File: src/rtl/calc_pkg.sv
// Shared constants and the reader state encoding for matrix_reader.
package calc_pkg;

  localparam int SLOT_W = 2;   // storage slot index width
  localparam int DIM_W  = 3;   // row/column index and dimension width
  localparam int DATA_W = 16;  // default element width
  localparam int CSUM_W = 16;  // checksum width

  typedef enum logic [2:0] {
    S_IDLE,
    S_DIM_REQ,
    S_DIM_WAIT,
    S_RD_REQ,
    S_RD_WAIT,
    S_OUT,
    S_DONE
  } reader_state_t;

endpackage

File: src/rtl/matrix_reader.sv
// matrix_reader: on a start request, reads the dimensions of one storage slot,
// then streams every element of that slot in row-major order over a
// valid/ready interface. Optional checksum accumulator enabled by defining
// MATRIX_READER_CHECKSUM_EN; without it the checksum output is tied to zero.
module matrix_reader
  import calc_pkg::*;
#(
  parameter int DATA_W = calc_pkg::DATA_W
) (
  input  logic              clk,
  input  logic              rst_n,
  input  logic              start,
  input  logic [SLOT_W-1:0] target_slot,
  output logic              busy,
  output logic              done,
  output logic              err_empty,
  output logic              dim_rd_en,
  input  logic [DIM_W-1:0]  dim_m,
  input  logic [DIM_W-1:0]  dim_n,
  output logic [SLOT_W-1:0] rd_slot_idx,
  output logic [DIM_W-1:0]  rd_row,
  output logic [DIM_W-1:0]  rd_col,
  output logic              rd_en,
  input  logic [DATA_W-1:0] rd_data,
  output logic              out_valid,
  input  logic              out_ready,
  output logic [DATA_W-1:0] out_data,
  output logic [DIM_W-1:0]  out_row,
  output logic [DIM_W-1:0]  out_col,
  output logic              out_last,
  output logic [CSUM_W-1:0] checksum
);

  localparam logic [DIM_W-1:0] DIM_ONE = DIM_W'(1);

  reader_state_t     state_reg, state_next;
  logic [SLOT_W-1:0] slot_reg;
  logic [DIM_W-1:0]  m_reg, n_reg;
  logic [DIM_W-1:0]  i_reg, j_reg;
  logic [DIM_W-1:0]  m_last, n_last;
  logic [DATA_W-1:0] out_data_reg;
  logic [DIM_W-1:0]  out_row_reg, out_col_reg;
  logic              out_valid_reg, out_last_reg;
  logic              err_reg;
  logic              xfer;
  logic              dims_zero;
  logic              accept;

  // Last valid index in each dimension, taken from the latched dims.
  assign m_last = m_reg - DIM_ONE;
  assign n_last = n_reg - DIM_ONE;

  assign rd_slot_idx = slot_reg;
  assign rd_row      = i_reg;
  assign rd_col      = j_reg;
  assign out_valid   = out_valid_reg;
  assign out_data    = out_data_reg;
  assign out_row     = out_row_reg;
  assign out_col     = out_col_reg;
  assign out_last    = out_last_reg;
  assign err_empty   = err_reg;

  // State register.
  always_ff @(posedge clk or negedge rst_n) begin
    if (!rst_n) state_reg <= S_IDLE;
    else        state_reg <= state_next;
  end

  // Next-state logic and state-decoded strobes.
  always_comb begin
    state_next = state_reg;
    busy       = (state_reg != S_IDLE) && (state_reg != S_DONE);
    done       = (state_reg == S_DONE);
    dim_rd_en  = (state_reg == S_DIM_REQ);
    rd_en      = (state_reg == S_RD_REQ);
    accept     = (state_reg == S_IDLE) && start;
    xfer       = (state_reg == S_OUT) && out_valid_reg && out_ready;
    dims_zero  = (dim_m == '0) || (dim_n == '0);
    case (state_reg)
      S_IDLE:     if (start) state_next = S_DIM_REQ;
      S_DIM_REQ:  state_next = S_DIM_WAIT;
      S_DIM_WAIT: state_next = dims_zero ? S_DONE : S_RD_REQ;
      S_RD_REQ:   state_next = S_RD_WAIT;
      S_RD_WAIT:  state_next = S_OUT;
      S_OUT:      if (xfer) state_next = out_last_reg ? S_DONE : S_RD_REQ;
      S_DONE:     if (!start) state_next = S_IDLE;
      default:    state_next = S_IDLE;
    endcase
  end

  // Datapath: slot/dims latching, row-major counters and the output register.
  always_ff @(posedge clk or negedge rst_n) begin
    if (!rst_n) begin
      slot_reg      <= '0;
      m_reg         <= '0;
      n_reg         <= '0;
      i_reg         <= '0;
      j_reg         <= '0;
      out_data_reg  <= '0;
      out_row_reg   <= '0;
      out_col_reg   <= '0;
      out_valid_reg <= 1'b0;
      out_last_reg  <= 1'b0;
      err_reg       <= 1'b0;
    end else begin
      err_reg <= 1'b0;
      case (state_reg)
        S_IDLE: begin
          if (start) slot_reg <= target_slot;
        end
        S_DIM_REQ: begin
          i_reg <= '0;
          j_reg <= '0;
        end
        S_DIM_WAIT: begin
          m_reg   <= dim_m;
          n_reg   <= dim_n;
          err_reg <= dims_zero;
        end
        S_RD_WAIT: begin
          out_data_reg  <= rd_data;
          out_row_reg   <= i_reg;
          out_col_reg   <= j_reg;
          out_last_reg  <= (i_reg == m_last) && (j_reg == n_last);
          out_valid_reg <= 1'b1;
        end
        S_OUT: begin
          if (xfer) begin
            out_valid_reg <= 1'b0;
            if (!out_last_reg) begin
              if (j_reg == n_last) begin
                j_reg <= '0;
                i_reg <= i_reg + DIM_ONE;
              end else begin
                j_reg <= j_reg + DIM_ONE;
              end
            end
          end
        end
        default: ;
      endcase
    end
  end

`ifdef MATRIX_READER_CHECKSUM_EN
  logic [CSUM_W-1:0] csum_reg;
  logic [CSUM_W-1:0] csum_term;

  assign csum_term = CSUM_W'(out_data_reg);
  assign checksum  = csum_reg;

  // Running modulo-2^16 sum of transferred elements, restarted per request.
  always_ff @(posedge clk or negedge rst_n) begin
    if (!rst_n)      csum_reg <= '0;
    else if (accept) csum_reg <= '0;
    else if (xfer)   csum_reg <= csum_reg + csum_term;
  end
`else
  assign checksum = '0;
`endif

endmodule

File: config.mk
export PLATFORM = asap7
export DESIGN_NAME = matrix_reader
export DESIGN_NICKNAME = d
export VERILOG_FILES = /design/src/rtl/calc_pkg.sv /design/src/rtl/matrix_reader.sv
export SDC_FILE = /design/constraint.sdc
export NUM_CORES = 1
export LEC_CHECK = 0
export BUFFER_PORTS_ARGS = -buffer_cell BUFx2_ASAP7_75t_R
export CAP_MARGIN = 30
export CORE_MARGIN = 0.5
export CORE_UTILIZATION = 52
export CORNER = BC
export CTS_CLUSTER_SIZE = 30
export DETAILED_ROUTE_END_ITERATION = 10
export PLACE_DENSITY = 0.83
export SLEW_MARGIN = 20
export SYNTH_ARGS = -nofsm -noshare
export SYNTH_HDL_FRONTEND = slang
export SYNTH_SLANG_ARGS = --single-unit
File: constraint.sdc
# times in ps, capacitances in fF
create_clock -name clk -period 195 [get_ports clk]
set_input_delay 39 -clock clk [delete_from_list [all_inputs] [get_ports clk]]
set_output_delay 39 -clock clk [all_outputs]
set_load 2 [all_outputs]
# Word level (Yosys, flattened, before mapping)
# Cells that the tools add are included.
# Widths: inputs -> output; s select.
dict set report totals {
  ff_bits 42
  output_inout_bits 53
}
dict set report classes {
  n_addsub 4
  n_reduce_logical 16
  mux 17
  eq_ne 14
}
# cell n
set ops {}
lappend ops {{$mux 3} 11}
lappend ops {{$pmux 3 s7} 1}
lappend ops {{$pmux 3 s2} 2}
lappend ops {{$eq 3x3->1 const B} 3}
lappend ops {{$logic_not 3->1} 3}
lappend ops {{$ne 2x2->1 const B} 4}
lappend ops {{$add 3x1->3 const B} 2}
lappend ops {{$eq 3x2->1 const B} 2}
lappend ops {{$eq 3x3->1} 2}
lappend ops {{$reduce_and 3->1} 2}
lappend ops {{$sub 3x1->3 const B} 2}
lappend ops {{$logic_and 1x1->1} 4}
lappend ops {{$reduce_and 2->1} 2}
lappend ops {{$reduce_and 4->1} 1}
lappend ops {{$reduce_bool 2->1} 2}
lappend ops {{$eq 3x1->1 const B} 1}
lappend ops {{$ne 3x3->1 const B} 1}
lappend ops {{$reduce_bool 3->1} 1}
lappend ops {{$mux 1} 2}
lappend ops {{$ne 2x1->1 const B} 1}
lappend ops {{$pmux 1 s2} 1}
lappend ops {{$logic_or 1x1->1} 1}

# Logic depth before layout (Yosys ltp)
# Gate-level depths: netlist of run 1.
dict set report depth {
  word_depth 6
  depth_mapped 6
}

# Worst setup path before layout of run 1
# OpenSTA, ideal clock, no wires.
dict set report synth_timing {
  path_kind {register to register}
  from {register j_reg[1], in the netlist rd_col[1]}
  to {register i_reg[1], in the netlist rd_row[1]}
  t_required_ps 180.3
  n_path_buf 0
  t_arrival_ps 158.4
  period_less_slack_ps 173.0
  setup_slack_ps 22.0
  setup_ps 14.7
  path_stages_with_launch 6
  cell_sequence {DFFASRHQNx1 XNOR2x1 AND3x1 OA31x2 AND4x1 OR3x1}
}
dict set report synth_via {
  elab_chain_len 3
}
# item line
set synth_rtl {}
lappend synth_rtl {{from (decl)} matrix_reader.sv:39} ;# logic [DIM_W-1:0] i_reg, j_reg;
lappend synth_rtl {{from (signal assigned)} matrix_reader.sv:135} ;# j_reg <= j_reg + DIM_ONE;
lappend synth_rtl {{$eq 3x3->1} matrix_reader.sv:131} ;# if (j_reg == n_last) begin
lappend synth_rtl {{$ne 2x1->1 (no source line)} --}
lappend synth_rtl {{$reduce_and 4->1 (no source line)} --}
lappend synth_rtl {{to (signal assigned)} matrix_reader.sv:133} ;# i_reg <= i_reg + DIM_ONE;
lappend synth_rtl {{to (decl)} matrix_reader.sv:39}
# Every way passes these cells.
# A chain may end at the register's enable or synchronous reset.

# Worst setup path after layout of run 1
dict set report layout_timing {
  from {register state_reg[1]}
  to {output dim_rd_en}
}
dict set report layout_via {
  elab_chain_len 1
}
# item line
set layout_rtl {}
lappend layout_rtl {{from (decl)} matrix_reader.sv:36} ;# reader_state_t state_reg, state_next;
lappend layout_rtl {{from (signal assigned)} matrix_reader.sv:66} ;# else state_reg <= state_next;
lappend layout_rtl {{$eq 3x1->1} matrix_reader.sv:74} ;# dim_rd_en = (state_reg == S_DIM_REQ);
lappend layout_rtl {{to (decl)} matrix_reader.sv:17} ;# output logic dim_rd_en,
# Every way passes these cells.

==> impl_results.md, run 1 <==
- Syn Area/Cell: between 0.1 and 0.15 sq um
- Netlist Area Pre-Place: around 33 sq um
- First-iteration detailed-routing DRC count: 43
- Syn Inst Count: around 250
- H-tree depth: 2
- Fin area: 42.72 sq um
- CTS buffer count: 5
- Hold Path Class: in -> reg
- Register bit total from synthesis: 42
- First drt pass iteration count: 4
- Largest net degree at the start of global routing: 43
- Final Max Slew Viols: 0
- Compound-cell area share of the yosys netlist: 0.1626
- CP endpoint kind: output pin
- Fillers: 358
- Period utilisation layout: 0.9874
- Max clock buf depth: 2
- Sequential share of power: 0.318
- Net Sw Frac: 0.3783
- Peak supply drop: between 0.009 and 0.01 V
- Simple logic cell fraction of the synthesized area: 0.2166
- First-pass GRT wire length: about 980 microns
- Async S/R FF share, synth: 1.000
- Io pins: 81
- Cell taking the most area after synthesis: DFFASRHQNx1
- Endpoints failing hold: 0
- Clock Pin Slew Worst Setup and Hold Paths: between 20 and 30 ps
- Ranking of synthesized cells by area: DFFASRHQNx1 (48%), AND2x2 (8.4%), AO21x1 (8.2%)
- CP max stage delay: 52 ps
- Wire length on M3: 287 microns
- Req. time, crit path: between 150 and 200 ps
- Vias in the first global route: approximately 2300
- Gr ovfl total: 0
- Unrepaired setup endpoints after global routing: true
- Skew-Pair Late Insertion Delay: between 30 and 40 ps
- Crit-path max FO: 3
- Psw: a little over 700 uW
- Synth top area share: 0.4787
- Most used DFF post-synth: DFFASRHQNx1
- CP bufs+invs: 3
- DRC: 0
- WHS: between 9 and 10 ps
- I/O Buffers: 64
- Setup WS post-layout: 2.454 ps
- Post-synth cell types: 32
- Sum Neg Setup Slack: 0 ps
- Dpl ws: 15.69 ps
- GR Util All Layers: 0.09683
- Kind of critical path: reg -> out
- Fraction of layout cells with a size suffix above 1: 0.4016
- Critical Path Most Common Cell: BUFx3
- Synthesis Warnings: 1
- Synthesized-area fraction occupied by adder cells: 0
- Clock share of power: 0.107
- Core area: about 62 sq um
- Tot Pwr: 1.876 mW
- Initial Util: 0.5351
- GR peak layer: M2
- Antenna cells: 0
- Global Route M2 Usage: 0.2199
- Final nets: a little under 400
- Maxcap violations: 0
- Slowest-stage cell, CP: DFFASRHQNx1
- Post-Route Skew: 3.510 ps
- Final min period: slightly below 200 ps
- Largest register FFs: 16
- P per Cell Area: between 40000 and 50000 nW/um^2
- Clk sink count: 42
- Final WL: just under 600 microns
- DR WL/cell: roughly 1.4 microns
- Sequential element share of the synthesized area: 0.4787
- Largest family of logic cells by synthesized area: simple AND/OR/NAND/NOR gates
- FMAX: 5194 MHz
- GPL Wtd Cong: between 0.5 and 0.6
- CP top delay family: flip-flops
- FP Rows: 29
- Setup Viol. Count Final: 0
- Via count: 2509
- Vias/cell: between 5 and 6
- Slew margin rel.: 0.5669
- DR WL M4: 56 microns
- Post-DP Area: just over 40 sq um
- Die area: 80.95 sq um
- CTS tree: built
- Die Y: between 8 and 9 microns
- Hold_buf cts: 0
- Outcome: complete, no violations
- Logic pwr share: 0.575
- Cell Chain, Critical Path: BUFx3 > BUFx6f > AND3x1 > BUFx3
- WP data arrival: ~150 ps
- Power Internal: 1.166 mW
- Startpoint types: register
- Routing usage on M3: 0.1940
- M4 Use GR: 0.02102
- Die Wd: between 8 and 9 microns
- WL M2: 211 microns
- Routed Antenna Nets: 0
- Root Buffer: BUFx2
- HPWL after detailed placement: ~450 microns
- Layout area overhead: 28.45%
- Worst-margin pin slew: around 140 ps
- LEAKAGE: ~21 nW
- Xor-xnor portion of the synthesized cell area: 0.02455
==> logic make-up (layout without fill, tap and decap cells) <==
family | after synthesis | after routing
AND/OR/NAND/NOR | 79 | 79
buffers and inverters | 66 | 129
AO/OA/AOI/OAI | 53 | 53
flip-flops | 42 | 42
XOR/XNOR | 5 | 5
other | 2 | 58
==> metrics by stage <==
stage | cells | utilization
after global routing | 424 | 0.6873
after floorplan | 303 | -
after detailed placement | 407 | 0.6578
after global placement | 407 | 0.6578
after CTS | 423 | 0.6845
final | 424 | 0.6873
==> cells in the final DEF (no fill, tap or decap) <==
master / Yosys / routed
BUFx2: 23 / 68
DFFASRHQNx1: 42 / 42
TIEHIx1: 1 / 42
INVx1: 37 / 37
AND2x2: 32 / 32
AO21x1: 31 / 31
TIELOx1: 1 / 16
BUFx3: 1 / 15
AND3x1: 14 / 13
NOR2x1: 10 / 10
OA21x2: 10 / 10
NAND2x1: 7 / 7
OR3x1: 7 / 7
NOR3x1: 3 / 3
OA211x2: 3 / 3
BUFx6f: 1 / 3
INVx2: 2 / 2
OR3x2: 2 / 2
OAI21x1: 2 / 2
AND4x1: 2 / 2
XOR2x2: 2 / 2
AO221x1: 2 / 2
AO22x1: 2 / 2
XNOR2x2: 2 / 2
INVx3: 1 / 1
INVx5: 1 / 1
OA33x2: 1 / 1
AND3x4: 0 / 1
XNOR2x1: 1 / 1
OR2x2: 1 / 1
OA31x2: 1 / 1
AOI211x1: 1 / 1
OR4x1: 1 / 1
BUFx12: 0 / 1
BUFx8: 0 / 1
==> metal layers <==
layer | part of all wire | up-vias
M6 | 0 | 0
M3 | 0.48 | 185
M4 | 0.094 | 54
M5 | 0.069 | 0
M1 | - | 948
M7 | 0 | -
M2 | 0.35 | 1322
==> final cells by class <==
type | count | area [sq um] | area share
Multi-Input combinational cell | 137 | 13.54 | 0.3171
Timing Repair Buffer | 80 | 6.269 | 0.1468
Tap cell | 58 | 1.691 | 0.03959
Tie cell | 58 | 2.537 | 0.05939
Sequential cell | 42 | 15.92 | 0.3727
Clock buffer | 8 | 0.8456 | 0.01980
Inverter | 41 | 1.910 | 0.04471
==> cells in the mapped netlist, types with 2 or more instances <==
cell type	count
OR3x1	7
NAND2x1	7
AO221x1	2
AND2x2	32
BUFx2	23
OR3x2	2
AO22x1	2
AND3x1	14
AO21x1	31
OA211x2	3
DFFASRHQNx1	42
XOR2x2	2
NOR2x1	10
OA21x2	10
OAI21x1	2
INVx1	37
NOR3x1	3
AND4x1	2
XNOR2x2	2
INVx2	2
==> timing repair <==
action	CTS	global route
pin swaps	0	1
endpoints found under the setup margin	2	2
setup buffers	8	1
resized for setup	1	3
endpoints found under the hold margin	0	0
==> worst paths after layout <==
| path | from | to | slack (ps) | cells past startpoint |
|---|---|---|---|---|
| setup / recovery | state_reg[1] | dim_rd_en | 2 | 4 |
| min in group asynchronous | rst_n | n_reg[2] | 18 | 1 |
| hold / removal | target_slot[1] | rd_slot_idx[1] | 9 | 2 |
| setup reg to reg | state_reg[1] | rd_row[0] | 6 | 7 |
| max in group asynchronous | rst_n | out_data[12] | 144 | 1 |
| hold reg to reg | out_data[13] | out_data[13] | 48 | 2 |
==> power groups by stage <==
stage	Combinational, mW	Sequential [mW]	Clock, mW
finish	1.08	0.597	0.200
global route	1.12	0.604	0.211
CTS	1.06	0.597	0.202
detailed placement	0.999	0.612	0
global placement	0.989	0.610	0
floorplan	0.796	0.598	0
Note: power is estimated with default switching activity, not from simulation.
==> run 2: changes to the inputs <==
- CORE_UTILIZATION: 52 -> 47
- PLACE_DENSITY: 0.83 -> 0.87
- clock period: 195 -> 172 ps (I/O delays scaled with it)
==> impl_results.md, run 2 (synthesis results as in run 1) <==
- FP Rows: 31 (+6.9%)
- Fraction of layout cells with a size suffix above 1: 0.4482 (+0.04655)
- Maxcap violations: 0 (unchanged)
- Power Internal: 1.421 mW (+22%)
- Die Wd: 9.411 microns (+4.6%)
- Vias/cell: 5.663 (-4.3%)
- DR WL/cell: 1.462 microns (+4.0%)
- Antenna cells: 0 (unchanged)
- First drt pass iteration count: 4 (unchanged)
- Setup WS post-layout: -17.36 ps (-19.82 ps)
- GR Util All Layers: 0.08752 (-0.009313)
- WP data arrival: 155 ps (about the same)
- Io pins: 81 (unchanged)
- Final Max Slew Viols: 0 (unchanged)
- CTS tree: built
- Req. time, crit path: 138 ps (-18 ps)
- Setup Viol. Count Final: 12 (+12)
- LEAKAGE: 24.50 nW (+16%)
- Sum Neg Setup Slack: -81.45 ps (-81.45 ps)
- R2R Path Start: state_reg[0]
- Root Buffer: BUFx2
- Clock share of power: 0.107 (about the same)
- Slew margin rel.: 0.8331 (+0.2662)
- Largest register FFs: 16 (unchanged)
- GPL Wtd Cong: 0.5096 (+1.2%)
- WHS: 2.917 ps (-6.272 ps)
- Most frequent cells in the layout: BUFx2 (64), DFFASRHQNx1 (42), TIEHIx1 (42)
- Sequential share of power: 0.297 (-0.021)
- Hold Path Class: in -> async
- Via count: 2537 (+1.1%)
- Fillers: 413 (+15%)
- R2R Setup Slk: -9 ps (-15 ps)
- Endpoints failing hold: 0 (unchanged)
- DRC: 0 (unchanged)
- Reg2Reg Depth: 7 (unchanged)
- Initial Util: 0.4747 (-0.06035)
- Max clock buf depth: 2 (unchanged)
- Vias in the first global route: 2415 (+3.7%)
- Die Y: 9.411 microns (+4.6%)
- Core area: 70.06 sq um (+13%)
- H-tree depth: 2 (unchanged)
- I/O Buffers: 64 (unchanged)
- Final nets: 413 (+5.1%)
- Crit-path max FO: 4 (+1)
- First-iteration detailed-routing DRC count: 41 (-4.7%)
- Final min period: 189.4 ps
- Fin area: 45.40 sq um (+6.3%)
- CTS buffer count: 5 (unchanged)
- Crit path from: state_reg[1]
- Net Sw Frac: 0.3721 (-0.006218)
- Failing checks: setup timing
- Outcome: finished, violations left
- HPWL after detailed placement: 473.1 microns (+6.0%)
- Skew-Pair Late Insertion Delay: 40 ps (about the same)
- Die area: 88.57 sq um (+9.4%)
- Post-Route Skew: 3.535 ps (+0.02559 ps)
- Period utilisation layout: 1.101
- P per Cell Area: 49860 nW/um^2 (+14%)
- Dpl ws: -0.4454 ps (-16.13 ps)
- Layout area overhead: 36.52%
- Post-DP Area: 41.76 sq um (+2.1%)
- Routed Antenna Nets: 0 (unchanged)
- Kind of critical path: reg -> out
- CP endpoint kind: output pin
- Worst r2r dst: state_reg[0]
- Clk sink count: 42 (unchanged)
- FMAX: 5281 MHz
- Psw: 842.4 uW (+19%)
- Worst-margin pin slew: 53.41 ps (-85.18 ps)
- Startpoint types: register
- Largest net degree at the start of global routing: 31 (-28%)
- Clock Pin Slew Worst Setup and Hold Paths: 29 ps (+2 ps)
- Most common cell after layout, fill and taps aside: BUFx2
- Peak supply drop: 0.009821 V (+8.4%)
- Unrepaired setup endpoints after global routing: true
- Final WL: 655 microns (+9.9%)
- First-pass GRT wire length: 996 microns (+2.2%)
- Gr ovfl total: 0 (unchanged)
- Logic pwr share: 0.596 (+0.021)
[run 2: cell types whose count changed in the layout (fill, tap and decap cells not counted), moves of 2 or more]
| cell | change |
|---|---|
| BUFx4f | +2 |
| BUFx3 | +16 |
| INVx2 | +3 |
| AND3x2 | +2 |
| AND3x1 | -3 |
| BUFx6f | +4 |
| INVx1 | -3 |
| AND2x2 | -2 |
| AND2x4 | +2 |
| BUFx2 | -4 |
[run 2: layout make-up]
| cell class | count | area, sq um | area share |
|---|---|---|---|
| Sequential cell | 42 | 15.92 | 0.3507 |
| Multi-Input combinational cell | 137 | 13.81 | 0.3041 |
| Clock buffer | 7 | 0.8311 | 0.01830 |
| Tap cell | 62 | 1.808 | 0.03982 |
| Clock inverter | 1 | 0.07290 | 0.001606 |
| Tie cell | 58 | 2.537 | 0.05588 |
| Timing Repair Buffer | 100 | 8.471 | 0.1866 |
| Inverter | 41 | 1.954 | 0.04303 |
[run 2: worst max-delay path, cell delays in order, from the launching register on]
cell and delay (ps):
DFFASRHQNx1 52, BUFx3 19, BUFx6f 12, AND3x1 17, BUFx3 14
[run 2: layer usage]
metal	vias to the layer above	wire, microns	track usage
M1	988	-	-
M2	1344	234	0.1898
M3	158	327	0.1837
M4	47	58	0.02055
M5	0	35	0.03256
M6	0	0	0
M7	-	0	0
[run 2: power by group through the flow]
| stage | clock (mW) | combinational [mW] | sequential [mW] |
|---|---|---|---|
| 5_1_grt | 0.255 | 1.40 | 0.681 |
| 4_1_cts | 0.244 | 1.23 | 0.676 |
| 3_5_place_dp | 0 | 1.16 | 0.695 |
| 6_report | 0.242 | 1.35 | 0.673 |
| 2_1_floorplan | 0 | 0.902 | 0.678 |
| 3_3_place_gp | 0 | 1.14 | 0.690 |
[run 2: worst max-delay path by stage]
stage	end	slack, ps	depth (start not counted)
final	dim_rd_en	-17	4
after global routing	busy	-22	4
after detailed placement	rd_row[2]	-0.4	5
after floorplan	rd_row[1]	0.5	5
after global placement	rd_row[1]	3	5
after CTS	busy	-25	4
[run 2: per-stage QoR]
step | instances | util | power [mW]
2_1_floorplan | 303 | - | 1.580
3_3_place_gp | 419 | 0.5960 | 1.835
3_5_place_dp | 419 | 0.5960 | 1.853
4_1_cts | 436 | 0.6231 | 2.149
5_1_grt | 448 | 0.6481 | 2.336
6_report | 448 | 0.6481 | 2.264
[run 2: repair_timing]
action,4_1_cts,5_1_grt
setup endpoints to repair,14,38
setup buffers,8,11
hold buffers,1,0
hold endpoints to repair,12,0
pin swaps,7,6
gates cloned,0,1
resized for setup,8,17
==> run 3: changes to the inputs <==
- SETUP_SLACK_MARGIN: default -> 2.0
==> impl_results.md, run 3 (synthesis results as in run 1) <==
- DRC: 0 (unchanged)
- Post-Route Skew: 4.367 ps (+0.8318 ps)
- Most frequent cells in the layout: BUFx2 (61), DFFASRHQNx1 (42), TIEHIx1 (42)
- Initial Util: 0.4747 (unchanged)
- Die Wd: 9.411 microns (unchanged)
- Final nets: 406 (-1.7%)
- Maxcap violations: 0 (unchanged)
- Post-DP Area: 41.79 sq um (about the same)
- Layout area overhead: 33.54%
- Cell Chain, Critical Path: BUFx3 > BUFx6f > AND3x1 > BUFx3
- Via count: 2531 (-0.24%)
- Endpoints failing hold: 0 (unchanged)
- DR WL/cell: 1.370 microns (-6.3%)
- Final Max Slew Viols: 0 (unchanged)
- Final WL: 604 microns (-7.8%)
- Most common cell after layout, fill and taps aside: BUFx2
- Vias in the first global route: 2381 (-1.4%)
- Vias/cell: 5.739 (+1.3%)
- Fraction of layout cells with a size suffix above 1: 0.4354 (-0.01283)
- First-pass GRT wire length: 978 microns (-1.8%)
- Failing checks: setup timing
- Outcome: finished, violations left
- LEAKAGE: 23.67 nW (-3.4%)
- Period utilisation layout: 1.140 (+0.03897)
- FMAX: 5100 MHz (-3.4%)
- Req. time, crit path: 138 ps (about the same)
- WHS: 3.268 ps (+0.3515 ps)
- Setup WS post-layout: -24.07 ps (-6.703 ps)
- FP Rows: 31 (unchanged)
- Antenna cells: 0 (unchanged)
- Startpoint types: register
- Die Y: 9.411 microns (unchanged)
- CTS buffer count: 5 (unchanged)
- H-tree depth: 2 (unchanged)
- Fillers: 392 (-5.1%)
- CTS tree: built
- GPL Wtd Cong: 0.4998 (-1.9%)
- Unrepaired setup endpoints after global routing: true
- Core area: 70.06 sq um (unchanged)
- Critical Path Most Common Cell: BUFx3
- Hold Path Class: in -> reg
- Skew-Pair Late Insertion Delay: 41 ps (about the same)
- I/O Buffers: 64 (unchanged)
- P per Cell Area: 49050 nW/um^2 (-1.6%)
- Slew margin rel.: 0.7103 (-0.1228)
- Largest net degree at the start of global routing: 43 (+39%)
- Fin area: 44.41 sq um (-2.2%)
- Kind of critical path: reg -> out
- Die area: 88.57 sq um (unchanged)
- GR Util All Layers: 0.08608 (-0.001439)
- Max clock buf depth: 2 (unchanged)
- Io pins: 81 (unchanged)
- Peak supply drop: 0.01147 V (+17%)
- First drt pass iteration count: 2 (-2)
- WP data arrival: 162 ps (+7 ps)
- Gr ovfl total: 0 (unchanged)
- CP max stage delay: 57 ps (+4 ps)
- CP endpoint kind: output pin
- Clock Pin Slew Worst Setup and Hold Paths: 30 ps (about the same)
- Routed Antenna Nets: 0 (unchanged)
- Root Buffer: BUFx2
- Slowest-stage cell, CP: DFFASRHQNx1
- Clk sink count: 42 (unchanged)
- Largest register FFs: 16 (unchanged)
- Worst-margin pin slew: 92.70 ps (+39.28 ps)
- Final min period: 196.1 ps (+6.703 ps)
- HPWL after detailed placement: 461.8 microns (-2.4%)
- Setup Viol. Count Final: 13 (+1)
- Crit-path max FO: 5 (+1)
- First-iteration detailed-routing DRC count: 52 (+27%)
==> run 3: cell type report <==
type / count / area [sq um] / share of cell area
Sequential cell: 42 / 15.92 / 0.3585
Multi-Input combinational cell: 137 / 13.66 / 0.3076
Timing Repair Buffer: 93 / 7.727 / 0.1740
Tie cell: 58 / 2.537 / 0.05712
Inverter: 41 / 1.983 / 0.04465
Tap cell: 62 / 1.808 / 0.04071
Clock buffer: 6 / 0.5978 / 0.01346
Clock inverter: 2 / 0.1750 / 0.003940
==> run 3: path summary, 6_finish.rpt <==
| path | cells after the start | start | endpoint | slack, ps |
|---|---|---|---|---|
| worst max-delay path | 4 | state_reg[1] | dim_rd_en | -24 |
| worst min-delay path | 2 | target_slot[0] | rd_slot_idx[0] | 3 |
| worst max register to register | 7 | state_reg[0] | state_reg[0] | -10 |
| worst min register to register | 2 | out_data[14] | out_data[14] | 48 |
| max in group asynchronous | 2 | rst_n | n_reg[2] | 134 |
| min in group asynchronous | 2 | rst_n | out_data[10] | 11 |
==> run 3: through the flow <==
| step | utilization | total power [mW] | worst slack [ps] | instances | TNS [ps] |
|---|---|---|---|---|---|
| 2_1_floorplan | - | 1.580 | 0.5118 | 303 | 0 |
| 3_3_place_gp | 0.5965 | 1.840 | 3.140 | 420 | 0 |
| 3_5_place_dp | 0.5965 | 1.858 | -0.8869 | 420 | -1.448 |
| 4_1_cts | 0.6258 | 2.153 | -23.73 | 438 | -96.68 |
| 5_1_grt | 0.6339 | 2.249 | -30.46 | 441 | -163.4 |
| 6_report | 0.6339 | 2.178 | -24.07 | 441 | -110.7 |
==> run 3: critical path: cells and delay by family (launching register included) <==
family / cells / cell delay [ps]
buffers and inverters: 3 / 47
DFF: 1 / 57
and+or+nand+nor: 1 / 17
==> run 3: timing repair <==
item / 4_1_cts / 5_1_grt
resized for setup: 13 / 11
endpoints found under the hold margin: 0 / 1
setup buffers: 10 / 2
pin swaps: 10 / 3
hold buffers: 0 / 1
setup endpoints to repair: 14 / 19
==> run 3: power breakdown <==
| group | leakage, nW | switching [mW] | internal [mW] | total [mW] |
|---|---|---|---|---|
| Combinational | 18.4 | 0.614 | 0.678 | 1.29 |
| Sequential | 4.70 | 0.0909 | 0.580 | 0.671 |
| Clock | 0.576 | 0.128 | 0.0875 | 0.215 |
==> run 3: layer usage <==
metal | share of wire | vias to the layer above | global-route usage | wire length [microns]
M1 | - | 974 | - | -
M2 | 0.37 | 1345 | 0.1891 | 221
M3 | 0.49 | 159 | 0.1769 | 296
M4 | 0.084 | 53 | 0.02242 | 51
M5 | 0.056 | 0 | 0.03207 | 34
M6 | 0 | 0 | 0 | 0
M7 | 0 | - | 0 | 0
